`src/rtl/topk_pkg.sv`:
```
// rtl/topk_pkg.sv - shared types and lane mapping for the top-k bitonic front end
package topk_pkg;

    // Tag that travels alongside each issued lane vector
    typedef struct packed {
        logic valid;
        logic last;
    } ctrl_t;

    // Loader fill-buffer states
    typedef enum logic {
        ST_FILL = 1'b0,
        ST_FULL = 1'b1
    } buf_state_t;

    // Arrival index k -> lane. The upper half is mirrored so the vector enters
    // the sorter already bitonic. The mapping is its own inverse, so the same
    // function also gives the arrival index that owns a given lane.
    function automatic int lane_idx(input int k, input int dl, input bit rev);
        if (rev && (k >= dl / 2)) begin
            return (3 * dl / 2) - 1 - k;
        end
        return k;
    endfunction

endpackage

```
`src/rtl/bitonic_lane_buf.sv`:
```
// rtl/bitonic_lane_buf.sv - fill buffer, element counter and pad mask for the loader
module bitonic_lane_buf
    import topk_pkg::*;
#(
    parameter int DATAWIDTH     = 8,
    parameter int DATALENGTH    = 8,
    parameter int PAD_VALUE     = 0,
    parameter int REVERSE_UPPER = 1
) (
    input  logic                 clk_i,
    input  logic                 rstn_i,
    input  logic                 i_wr,
    input  logic [DATAWIDTH-1:0] i_data,
    input  logic                 i_last,
    input  logic                 i_xfer,
    output logic                 o_complete,
    output logic                 o_flast,
    output logic [DATAWIDTH-1:0] o_lanes [DATALENGTH-1:0]
);

    localparam int                   CW  = $clog2(DATALENGTH) + 1;
    localparam logic [DATAWIDTH-1:0] PAD = DATAWIDTH'(PAD_VALUE);
    localparam bit                   REV = (REVERSE_UPPER != 0);

    logic [DATAWIDTH-1:0] r_lane [DATALENGTH-1:0];
    logic [CW-1:0]        r_cnt;
    logic                 r_flast;
    buf_state_t           r_state;
    buf_state_t           w_state_nx;
    logic [CW-1:0]        w_base_cnt;
    logic [CW-1:0]        w_cnt_nx;
    logic                 w_flast_nx;

    // Next count/flag/state: a transfer empties the buffer, and a write in the
    // same cycle lands as arrival 0 of the next group
    always_comb begin
        w_base_cnt = i_xfer ? '0 : r_cnt;
        w_cnt_nx   = w_base_cnt;
        w_flast_nx = i_xfer ? 1'b0 : r_flast;
        if (i_wr) begin
            w_cnt_nx   = w_base_cnt + CW'(1);
            w_flast_nx = i_last;
        end
        w_state_nx = ((w_cnt_nx == CW'(DATALENGTH)) || w_flast_nx) ? ST_FULL : ST_FILL;
    end

    // FILL/FULL state register
    always_ff @(posedge clk_i) begin
        if (!rstn_i) begin
            r_state <= ST_FILL;
        end else begin
            r_state <= w_state_nx;
        end
    end

    // Lane storage, count and frame-end flag; reset drops any partial group
    always_ff @(posedge clk_i) begin
        if (!rstn_i) begin
            r_cnt   <= '0;
            r_flast <= 1'b0;
            for (int i = 0; i < DATALENGTH; i++) begin
                r_lane[i] <= '0;
            end
        end else begin
            r_cnt   <= w_cnt_nx;
            r_flast <= w_flast_nx;
            for (int i = 0; i < DATALENGTH; i++) begin
                if (i_wr && (lane_idx(i, DATALENGTH, REV) == int'(w_base_cnt))) begin
                    r_lane[i] <= i_data;
                end
            end
        end
    end

    // Lanes whose arrival index has not been reached read as the pad value
    always_comb begin
        for (int i = 0; i < DATALENGTH; i++) begin
            o_lanes[i] = (lane_idx(i, DATALENGTH, REV) < int'(r_cnt)) ? r_lane[i] : PAD;
        end
    end

    assign o_complete = (r_state == ST_FULL);
    assign o_flast    = r_flast;

endmodule

```
`src/rtl/bitonic_8_loader.sv`:
```
// rtl/bitonic_8_loader.sv - stream-to-lane-vector loader feeding the bitonic sorter
module bitonic_8_loader
    import topk_pkg::*;
#(
    parameter int DATAWIDTH     = 8,
    parameter int DATALENGTH    = 8,
    parameter int PAD_VALUE     = 0,
    parameter int REVERSE_UPPER = 1
) (
    input  logic                 clk_i,
    input  logic                 rstn_i,
    input  logic                 s_valid_i,
    output logic                 s_ready_o,
    input  logic [DATAWIDTH-1:0] s_data_i,
    input  logic                 s_last_i,
    output ctrl_t                ctrl_o,
    output logic [DATAWIDTH-1:0] y_o [DATALENGTH-1:0],
    input  logic                 m_ready_i
);

    logic [DATAWIDTH-1:0] r_y [DATALENGTH-1:0];
    ctrl_t                r_ctrl;
    logic [DATAWIDTH-1:0] w_lanes [DATALENGTH-1:0];
    logic                 w_complete;
    logic                 w_flast;
    logic                 w_out_free;
    logic                 w_xfer;
    logic                 w_wr;

    // Output register can take a new vector when empty or being consumed now
    assign w_out_free = !r_ctrl.valid || m_ready_i;
    assign w_xfer     = w_complete && w_out_free;
    assign s_ready_o  = !w_complete || w_out_free;
    assign w_wr       = s_valid_i && s_ready_o;

    bitonic_lane_buf #(
        .DATAWIDTH     (DATAWIDTH),
        .DATALENGTH    (DATALENGTH),
        .PAD_VALUE     (PAD_VALUE),
        .REVERSE_UPPER (REVERSE_UPPER)
    ) u_buf (
        .clk_i      (clk_i),
        .rstn_i     (rstn_i),
        .i_wr       (w_wr),
        .i_data     (s_data_i),
        .i_last     (s_last_i),
        .i_xfer     (w_xfer),
        .o_complete (w_complete),
        .o_flast    (w_flast),
        .o_lanes    (w_lanes)
    );

    // Output register: load on transfer, otherwise hold until consumed
    always_ff @(posedge clk_i) begin
        if (!rstn_i) begin
            r_ctrl <= '0;
            for (int i = 0; i < DATALENGTH; i++) begin
                r_y[i] <= '0;
            end
        end else if (w_xfer) begin
            r_ctrl.valid <= 1'b1;
            r_ctrl.last  <= w_flast;
            for (int i = 0; i < DATALENGTH; i++) begin
                r_y[i] <= w_lanes[i];
            end
        end else if (m_ready_i) begin
            r_ctrl.valid <= 1'b0;
        end
    end

    assign ctrl_o = r_ctrl;
    assign y_o    = r_y;

endmodule

```
`config.mk`:
```
export PLATFORM = asap7
export DESIGN_NAME = bitonic_8_loader
export DESIGN_NICKNAME = d
export VERILOG_FILES = /design/src/rtl/topk_pkg.sv /design/src/rtl/bitonic_lane_buf.sv /design/src/rtl/bitonic_8_loader.sv
export SDC_FILE = /design/constraint.sdc
export NUM_CORES = 1
export LEC_CHECK = 0
export ABC_AREA = 1
export BUFFER_PORTS_ARGS = -buffer_cell BUFx4_ASAP7_75t_R
export CAP_MARGIN = 0
export CORE_UTILIZATION = 55
export CORNER = BC
export CTS_BUF_LIST = BUFx8_ASAP7_75t_R
export CTS_CLUSTER_DIAMETER = 15
export DETAILED_ROUTE_END_ITERATION = 6
export PLACE_DENSITY = 0.88
export SYNTH_ARGS = -nofsm -noshare
export SYNTH_HDL_FRONTEND = slang
export SYNTH_HIERARCHICAL = 1
export SYNTH_MINIMUM_KEEP_SIZE = 0
export SYNTH_SLANG_ARGS = --single-unit
```
`constraint.sdc`:
```
# times in ps, capacitances in fF
create_clock -name clk_i -period 315 [get_ports clk_i]
set_clock_uncertainty 5 [all_clocks]
set_input_delay 15.75 -clock clk_i [delete_from_list [all_inputs] [get_ports clk_i]]
set_output_delay 15.75 -clock clk_i [all_outputs]
set_load 2 [all_outputs]
```
# ---- After elaboration in Yosys (flattened, before gate mapping)
# Memory sizes are Yosys's and may differ from the RTL's.
# Index checks and enable logic that the tools add are counted.
dict set report totals {
  register_bits 72
  mem_bits_rw 64
  inputBits 13
  out_inout_bits 67
  word_cells 104
  memories 1
}
dict set report classes {
  n_addsub 1
  n_lt_le_gt_ge 8
  eq_ne 8
  muxes 48
  bitwise_logic 8
  n_reduce_logical 17
}
# memory depth word_bits rd rd_clocked_by_memory_dff wr line_no
set mem_list {}
lappend mem_list {u_buf.r_lane 8 8 8 0 8 bitonic_lane_buf.sv:25} ;# logic [DATAWIDTH-1:0] r_lane [DATALENGTH-1:0];
# cell n
set ops {}
lappend ops {{8-bit 2-to-1 mux} 16}
lappend ops {{1-bit 2-to-1 mux} 30}
lappend ops {{4-bit equality test (first input constant)} 4}
lappend ops {{3-bit by 4-bit less-than comparator with 1-bit output (first input constant)} 4}
lappend ops {{1-bit logical AND} 10}
lappend ops {{3-bit by 4-bit equality test with 1-bit output (first input constant)} 2}
lappend ops {{1-bit by 4-bit less-than comparator with 1-bit output (first input constant)} 2}
lappend ops {{2-bit by 4-bit less-than comparator with 1-bit output (first input constant)} 2}
lappend ops {{4-bit 2-to-1 mux} 2}
lappend ops {{1-bit bitwise OR} 8}
lappend ops {{4-bit by 1-bit adder with 4-bit output (second input constant)} 1}
lappend ops {{2-bit by 4-bit equality test with 1-bit output (first input constant)} 1}
lappend ops {{4-bit equality test (second input constant)} 1}
lappend ops {{4-bit zero test} 1}
lappend ops {{1-bit logical OR} 3}
lappend ops {{1-bit zero test} 2}
lappend ops {{2-bit nonzero test} 1}

# ---- Longest topological paths before layout
# Gate-level depths: netlist of the first run.
dict set report depth {
  word_depth 10
  mapped_depth 13
  depth_no_buf 9
}

# ---- By module
# The synthesis of the first run kept the hierarchy.
# mod instances cells_per_inst area_each_um2
set by_module_without_submodules {}
lappend by_module_without_submodules {bitonic_lane_buf 1 396 54.004}
lappend by_module_without_submodules {bitonic_8_loader 1 357 46.292}

# ---- Worst setup path before layout of the first run
# Ideal clock, no wire load.
dict set report synth_timing {
  path_type {register -> register}
  start {register r_ctrl, in the netlist ctrl_o[1]}
  end {memory u_buf.r_lane[4][0] (netlist: u_buf/r_lane[1][0])}
  setup_time_ps 12.0
  arrival_ps 241.9
  required_ps 298.0
  slack_ps 56.1
  path_stages_with_launch 12
  cell_sequence {DFFHQNx1 OAI21x1 BUFx6f BUFx6f INVx1 BUFx6f NOR2x2 INVx4 NOR2x2 NAND2x2 NAND2x2 OAI22x1}
}
# element line_no
set synth_lines {}
lappend synth_lines {{start, declared} bitonic_8_loader.sv:22} ;# ctrl_t r_ctrl;
lappend synth_lines {{end, declared} bitonic_lane_buf.sv:25}

# ---- Worst setup path in the final report of the first run
dict set report layout_timing {
  start {register u_buf.r_state (netlist: u_buf/o_complete)}
  end {register r_y, in the netlist y_o[8]}
}
dict set report layout_between {
  elab_chain_cells 1
}
# element line_no
set layout_lines {}
lappend layout_lines {{start, declared} bitonic_lane_buf.sv:28} ;# buf_state_t r_state;
lappend layout_lines {{start signal, assigned} bitonic_lane_buf.sv:52} ;# r_state <= w_state_nx;
lappend layout_lines {{1-bit logical AND} bitonic_8_loader.sv:32} ;# assign w_xfer = w_complete && w_out_free;
lappend layout_lines {{end signal, assigned by index} bitonic_8_loader.sv:64} ;# r_y[i] <= w_lanes[i];
lappend layout_lines {{end, declared} bitonic_8_loader.sv:21} ;# logic [DATAWIDTH-1:0] r_y [DATALENGTH-1:0];
# No other way between the ends.
# A chain may end at the register's enable or synchronous reset.

==> results of run 1 <==
[Yosys cell counts (all sizes together)]
| cell type | count | area (um2) |
|---|---|---|
| DFFHQN | 136 | 39.66 |
| NOR2 | 131 | 13.38 |
| OAI21 | 117 | 13.65 |
| INV | 107 | 4.797 |
| AND2 | 70 | 6.124 |
| BUF | 55 | 6.386 |
| NAND2 | 47 | 4.345 |
| NAND3 | 40 | 6.415 |
| OR2 | 11 | 0.9914 |
| AO21 | 9 | 0.7873 |
| OAI22 | 8 | 1.166 |
| OR4 | 8 | 0.8165 |
| AND3 | 4 | 0.3499 |
| AOI21 | 3 | 0.3499 |
| NOR3 | 3 | 0.6124 |
| OA21 | 3 | 0.3062 |
| XOR2 | 1 | 0.1604 |
[flip-flops by register name, summed over array words and instances (netlist names)]
name,flops
y_o,64
u_buf/r_lane,64
u_buf/r_cnt,4
u_buf/o_flast,1
ctrl_o,2
u_buf/o_complete,1
[report_power, final]
| part | leakage [nW] | switching (W) | internal (W) |
|---|---|---|---|
| registers | 22.3 | 0.0000213 | 0.000699 |
| logic | 39.9 | 0.000158 | 0.000138 |
| clock network | 3.45 | 0.000242 | 0.000298 |
| total | 65.6 | 0.000422 | 0.00114 |
[final timing paths]
path / startpoint / to / slack [ps] / cells past startpoint
max: u_buf/o_complete$_SDFF_PN0_ / y_o[8]$_SDFFE_PN0P_ / 43 / 5
min: rstn_i / y_o[56]$_SDFFE_PN0P_ / 1 / 3
max reg2reg: u_buf/o_complete$_SDFF_PN0_ / y_o[8]$_SDFFE_PN0P_ / 43 / 5
min reg2reg: u_buf/r_lane[1][16]$_DFFE_PP_ / u_buf/r_lane[1][16]$_DFFE_PP_ / 30 / 1
[area by class of cell]
class,count,area share
Sequential cell,136,0.3590
Clock inverter,12,0.006467
Timing Repair Buffer,95,0.08592
Clock buffer,20,0.03167
Inverter,107,0.04342
Multi-Input combinational cell,455,0.4477
Tap cell,98,0.02587
[through the flow]
| stage | hold slack (ps) | total power, W | utilization | std cells | area (um2) |
|---|---|---|---|---|---|
| floorplan | 20.87 | 0.0009828 | - | 753 | 100.3 |
| global route | 0.2096 | 0.001593 | 0.6210 | 923 | 110.5 |
| finish | 1.383 | 0.001557 | 0.6210 | 923 | 110.5 |
| CTS | 0.02716 | 0.001560 | 0.6210 | 923 | 110.5 |
| detailed placement | 29.72 | 0.001028 | 0.5932 | 881 | 105.5 |
| global placement | 29.45 | 0.001027 | 0.5932 | 881 | 105.5 |
[critical path: stages, from the launching register on]
cell	delay, ps
DFFHQNx1	34
INVx1	12
OAI21x1	13
BUFx6f	31
AND2x2	61
NOR2x2	8
[logic make-up after synthesis]
kind of cell / after synthesis
and+or+nand+nor: 314
buffers and inverters: 162
AOI/OAI and AO/OA: 140
DFF: 136
xor gates and xnor gates: 1
[per-layer routing]
layer / share of wire / global-route usage
M6: 0 / 0
M7: 0 / 0
M4: 0.083 / 0.02857
M3: 0.49 / 0.1580
M5: 0.029 / 0.02733
M2: 0.40 / 0.1800
[layout by cell type, fill, tap and decap left out, drive strengths merged]
master	n
OA21	3
OR2	11
AND2	70
AO21	9
DFFHQN	136
NAND3	40
XOR2	1
AND3	4
OR4	8
NOR3	3
AOI21	3
BUF	115
INV	119
NOR2	131
OAI22	8
NAND2	47
OAI21	117
==> flow_metrics.env, run 1 <==
export IMPL_grt_ovfl_total=0
export IMPL_grt_start_max_net_pins=131
export IMPL_yosys_area_share_simple=0.3294
export IMPL_cts_resized=0
export IMPL_cts_tree="done"
export IMPL_wl_um=1503
export IMPL_timing_fmax_ghz=3.671
export IMPL_relSlewSlack=-0.02547
export IMPL_setup_ws_ps=42.56
export IMPL_ir_drop_v=0.004478
export IMPL_grt_pass1_wl_um=2538
export IMPL_worstMarginPinSlew_ps=328.1
export IMPL_initial_core_util=0.5638
export IMPL_cts_reportedPaths_clkPinSlew_ps=12
export IMPL_maxCapViolations=0
export IMPL_fin_crit_ps=272.4
export IMPL_ys_types=26
export IMPL_drtIter0Drc=112
export IMPL_die_y_um=15.50
export IMPL_cts_sinks=136
export IMPL_gp_congestion=0.5946
export IMPL_failed_checks="slew limit"
export IMPL_cts_buffers=17
export IMPL_io_buffers=79
export IMPL_power_leakage_nw=65.63
export IMPL_postCtsSetupBuffers=0
export IMPL_setup_total_negative_slack_ps=0
export IMPL_syn_avg_cell_area_um2=0.1332
export IMPL_worst_ep_required_time_ps=346
export IMPL_worstPathArrival_ps=304
export IMPL_die_area_um2=240.3
export IMPL_min_path_type="primary input to flop"
export IMPL_num_vias=5696
export IMPL_cts_buffer_depth=2
export IMPL_m3_length_um=732
export IMPL_die_w_um=15.50
export IMPL_ys_warn_count=33
export IMPL_finalSetupViolations=0
export IMPL_syn_area_um2=100.3
export IMPL_cp_end_kind="flop"
export IMPL_syn2layout_area_growth_pct=10.15
export IMPL_rsz0062_at_grt="false"
export IMPL_crit_fanout=130
export IMPL_criticalPathCategory="flop to flop"
export IMPL_core_um2=177.9
export IMPL_postRouteAntennaNets=0
export IMPL_nFillCells=892
export IMPL_synth_compound_area_frac=0.1621
export IMPL_pre_cts_slack_ps=63.24
export IMPL_power_density_nw_per_um2=14090
export IMPL_io_pins=80
export IMPL_cts_root_buf="BUFx8"
export IMPL_status="complete, but fails checks"
export IMPL_cts_hold_buf=10
export IMPL_seqCellArea_um2=39.66
export IMPL_vias_per_cell=6.171
export IMPL_finalCritPeriodShare=0.8649
export IMPL_detail_route_wl_per_cell_um=1.628
export IMPL_firstDrtPassIters=4
export IMPL_dp_hpwl_um=1087
export IMPL_nets=825
export IMPL_globalRouteTotalUtil=0.08062
export IMPL_grt_pass1_vias=5443
export IMPL_synthXorXnorAreaFrac=0.001599
export IMPL_finalHoldViolCount=0
export IMPL_final_max_slew_viol_count=21
export IMPL_synth_seq_area_share=0.3954
export IMPL_clock_latency_ps=47
export IMPL_h_tree_depth=4
export IMPL_syn_nets=766
export IMPL_antenna_cells=0
export IMPL_yosys_area_share_adder=0
export IMPL_rows=49
export IMPL_drc=0
export IMPL_layout_drive_gt1_share=0.3030
export IMPL_multi_input_area_um2=49.46
export IMPL_start_kind="flop"
export IMPL_synth_seq_cells=136
export IMPL_wl_m2_um=602
export IMPL_synth_comb_area_leader="simple AND/OR/NAND/NOR gates"
export IMPL_synthCells=753
export IMPL_m4_length_um=124
Note: power is estimated with default switching activity, not from simulation.
==> run 2, diff against run 1 <==
Settings changed: PLACE_DENSITY 0.88 to 0.91.
Clock period 315 ps to 220 ps, I/O delays scaled along.
==> run 2 against run 1 <==
The run ends with slew limit, setup timing unresolved; register-to-register slack lost 160 ps; setup slack worse by 160 ps; fmax fell by 19%; non-clock buffer count up 18; clock power increased by 52%; first-iteration DRC count decreased by 12%; sequential share of layout area is 1.3 points lower; total power up 48%; largest cell class unchanged.
==> flow_metrics.env, run 2 (synthesized netlist as in run 1, its figures left out) <==
export IMPL_maxCapViolations=0
export IMPL_finalSetupViolations=53
export IMPL_layout_common_cells="DFFHQNx1, OAI21x1, INVx1"
export IMPL_num_vias=5863
export IMPL_globalRouteTotalUtil=0.08424
export IMPL_relSlewSlack=-0.4461
export IMPL_whs_ps=2.652
export IMPL_detail_route_wl_per_cell_um=1.684
export IMPL_grt_pass1_wl_um=2640
export IMPL_cts_sinks=136
export IMPL_cp_end_kind="flop"
export IMPL_worstMarginPinSlew_ps=462.8
export IMPL_nets=843
export IMPL_rows=49
export IMPL_dp_hpwl_um=1112
export IMPL_syn2layout_area_growth_pct=14.27
export IMPL_vias_per_cell=6.231
export IMPL_final_common_cell="DFFHQNx1"
export IMPL_crit_fanout=130
export IMPL_finalNonFillerCells=941
export IMPL_cts_reportedPaths_clkPinSlew_ps=13
export IMPL_core_um2=177.9
export IMPL_gp_congestion=0.5914
export IMPL_worstPathArrival_ps=367
export IMPL_cts_buffers=17
export IMPL_final_util=0.6443
export IMPL_io_pins=80
export IMPL_io_buffers=79
export IMPL_ir_drop_v=0.006200
export IMPL_die_w_um=15.50
export IMPL_clock_latency_ps=47
export IMPL_criticalPathCategory="flop to flop"
export IMPL_firstDrtPassIters=3
export IMPL_crit_chain="INVx1, OAI21x1, BUFx24, AND2x2, NOR2x1"
export IMPL_cts_root_buf="BUFx8"
export IMPL_cp_slowest_cell="AND2x2"
export IMPL_finish_instance_area_um2=114.6
export IMPL_start_kind="flop"
export IMPL_power_density_nw_per_um2=20150
export IMPL_power_leakage_nw=70.15
export IMPL_postRouteAntennaNets=0
export IMPL_initial_core_util=0.5638
export IMPL_final_max_slew_viol_count=87
export IMPL_die_area_um2=240.3
export IMPL_finalCritPeriodShare=1.533
export IMPL_grt_start_max_net_pins=131
export IMPL_drtIter0Drc=99
export IMPL_grt_ovfl_total=0
export IMPL_setup_ws_ps=-117.2
export IMPL_timing_fmax_ghz=2.965
export IMPL_status="complete, but fails checks"
export IMPL_cpPeakStageDelay_ps=73
export IMPL_wl_um=1585
export IMPL_min_path_type="primary input to flop"
export IMPL_failed_checks="slew limit, setup timing"
export IMPL_antenna_cells=0
export IMPL_worst_ep_required_time_ps=250
export IMPL_h_tree_depth=4
export IMPL_fin_crit_ps=337.2
export IMPL_cts_tree="done"
export IMPL_grt_pass1_vias=5558
export IMPL_drc=0
export IMPL_layout_drive_gt1_share=0.3428
export IMPL_placed_cell_area_um2=108.3
export IMPL_finalHoldViolCount=0
export IMPL_die_y_um=15.50
export IMPL_cts_buffer_depth=2
export IMPL_dp_cells=894
export IMPL_power_w=0.002310
==> run 2: changes by cell type in the layout (fill, tap and decap cells not counted), moves of 2 or more <==
cell,before,now
INVx4,2,8
NAND3x1,40,32
BUFx2,10,15
NOR2x1,98,95
AO21x1,9,4
INVx2,5,1
AO21x2,0,5
NAND3x2,0,8
AND2x4,0,6
NOR2x2,33,36
INVx6,0,2
BUFx3,3,14
INVx1,107,103
AND2x2,70,64
==> run 2: final timing paths <==
check,startpoint,to,slack (ps),cells after the start
setup reg to reg,u_buf/o_complete$_SDFF_PN0_,y_o[0]$_SDFFE_PN0P_,-117,5
setup / recovery,u_buf/o_complete$_SDFF_PN0_,y_o[0]$_SDFFE_PN0P_,-117,5
hold / removal,s_data_i[7],u_buf/r_lane[0][23]$_SDFFCE_PN0P_,3,4
hold reg to reg,u_buf/r_lane[1][18]$_DFFE_PP_,u_buf/r_lane[1][18]$_DFFE_PP_,30,1
==> run 2: layer usage <==
metal | global-route usage | wire length (um) | vias to the layer above
M1 | - | - | 2464
M3 | 0.1627 | 763 | 277
M2 | 0.1904 | 637 | 3054
M6 | 0 | 0 | 0
M5 | 0.03239 | 62 | 0
M7 | 0 | 0 | -
M4 | 0.02679 | 122 | 68
==> run 2: cell type report <==
cell class                 count  area (um2)
sequential                   136       39.66
tap                           98       2.858
fill                         767       63.28
clock buffer                  19       3.324
timing repair buffer         113       11.40
clock inverter                13       1.371
multi-input combinational    455       51.16
inverter                     107       4.841
==> run 2: per-stage QoR <==
step / worst slack (ps) / TNS [ps]
6_report: -117.2 / -4277
3_3_place_gp: 10.89 / 0
4_1_cts: 3.173 / 0
5_1_grt: -13.57 / -265.0
2_1_floorplan: -30.41 / -1232
3_5_place_dp: 6.014 / 0
==> run 2: power by group <==
part | internal (W) | switching [W] | total (W)
clock network | 0.000425 | 0.000398 | 0.000823
logic | 0.000217 | 0.000238 | 0.000455
registers | 0.00100 | 0.0000312 | 0.00103
total | 0.00164 | 0.000667 | 0.00231
==> run 2: what timing repair did <==
action                     CTS  global route
gates resized for setup      0            12
hold buffers                15             0
hold endpoints to repair    53             0
setup buffers                0             0
setup endpoints to repair    0            68
==> run 2: critical path, delay by kind of cell (launching register included) <==
kind                   cells  cell delay (ps)
and+or+nand+nor            2               82
buffers and inverters      2               39
DFF                        1               35
AOI/OAI and AO/OA          1               18
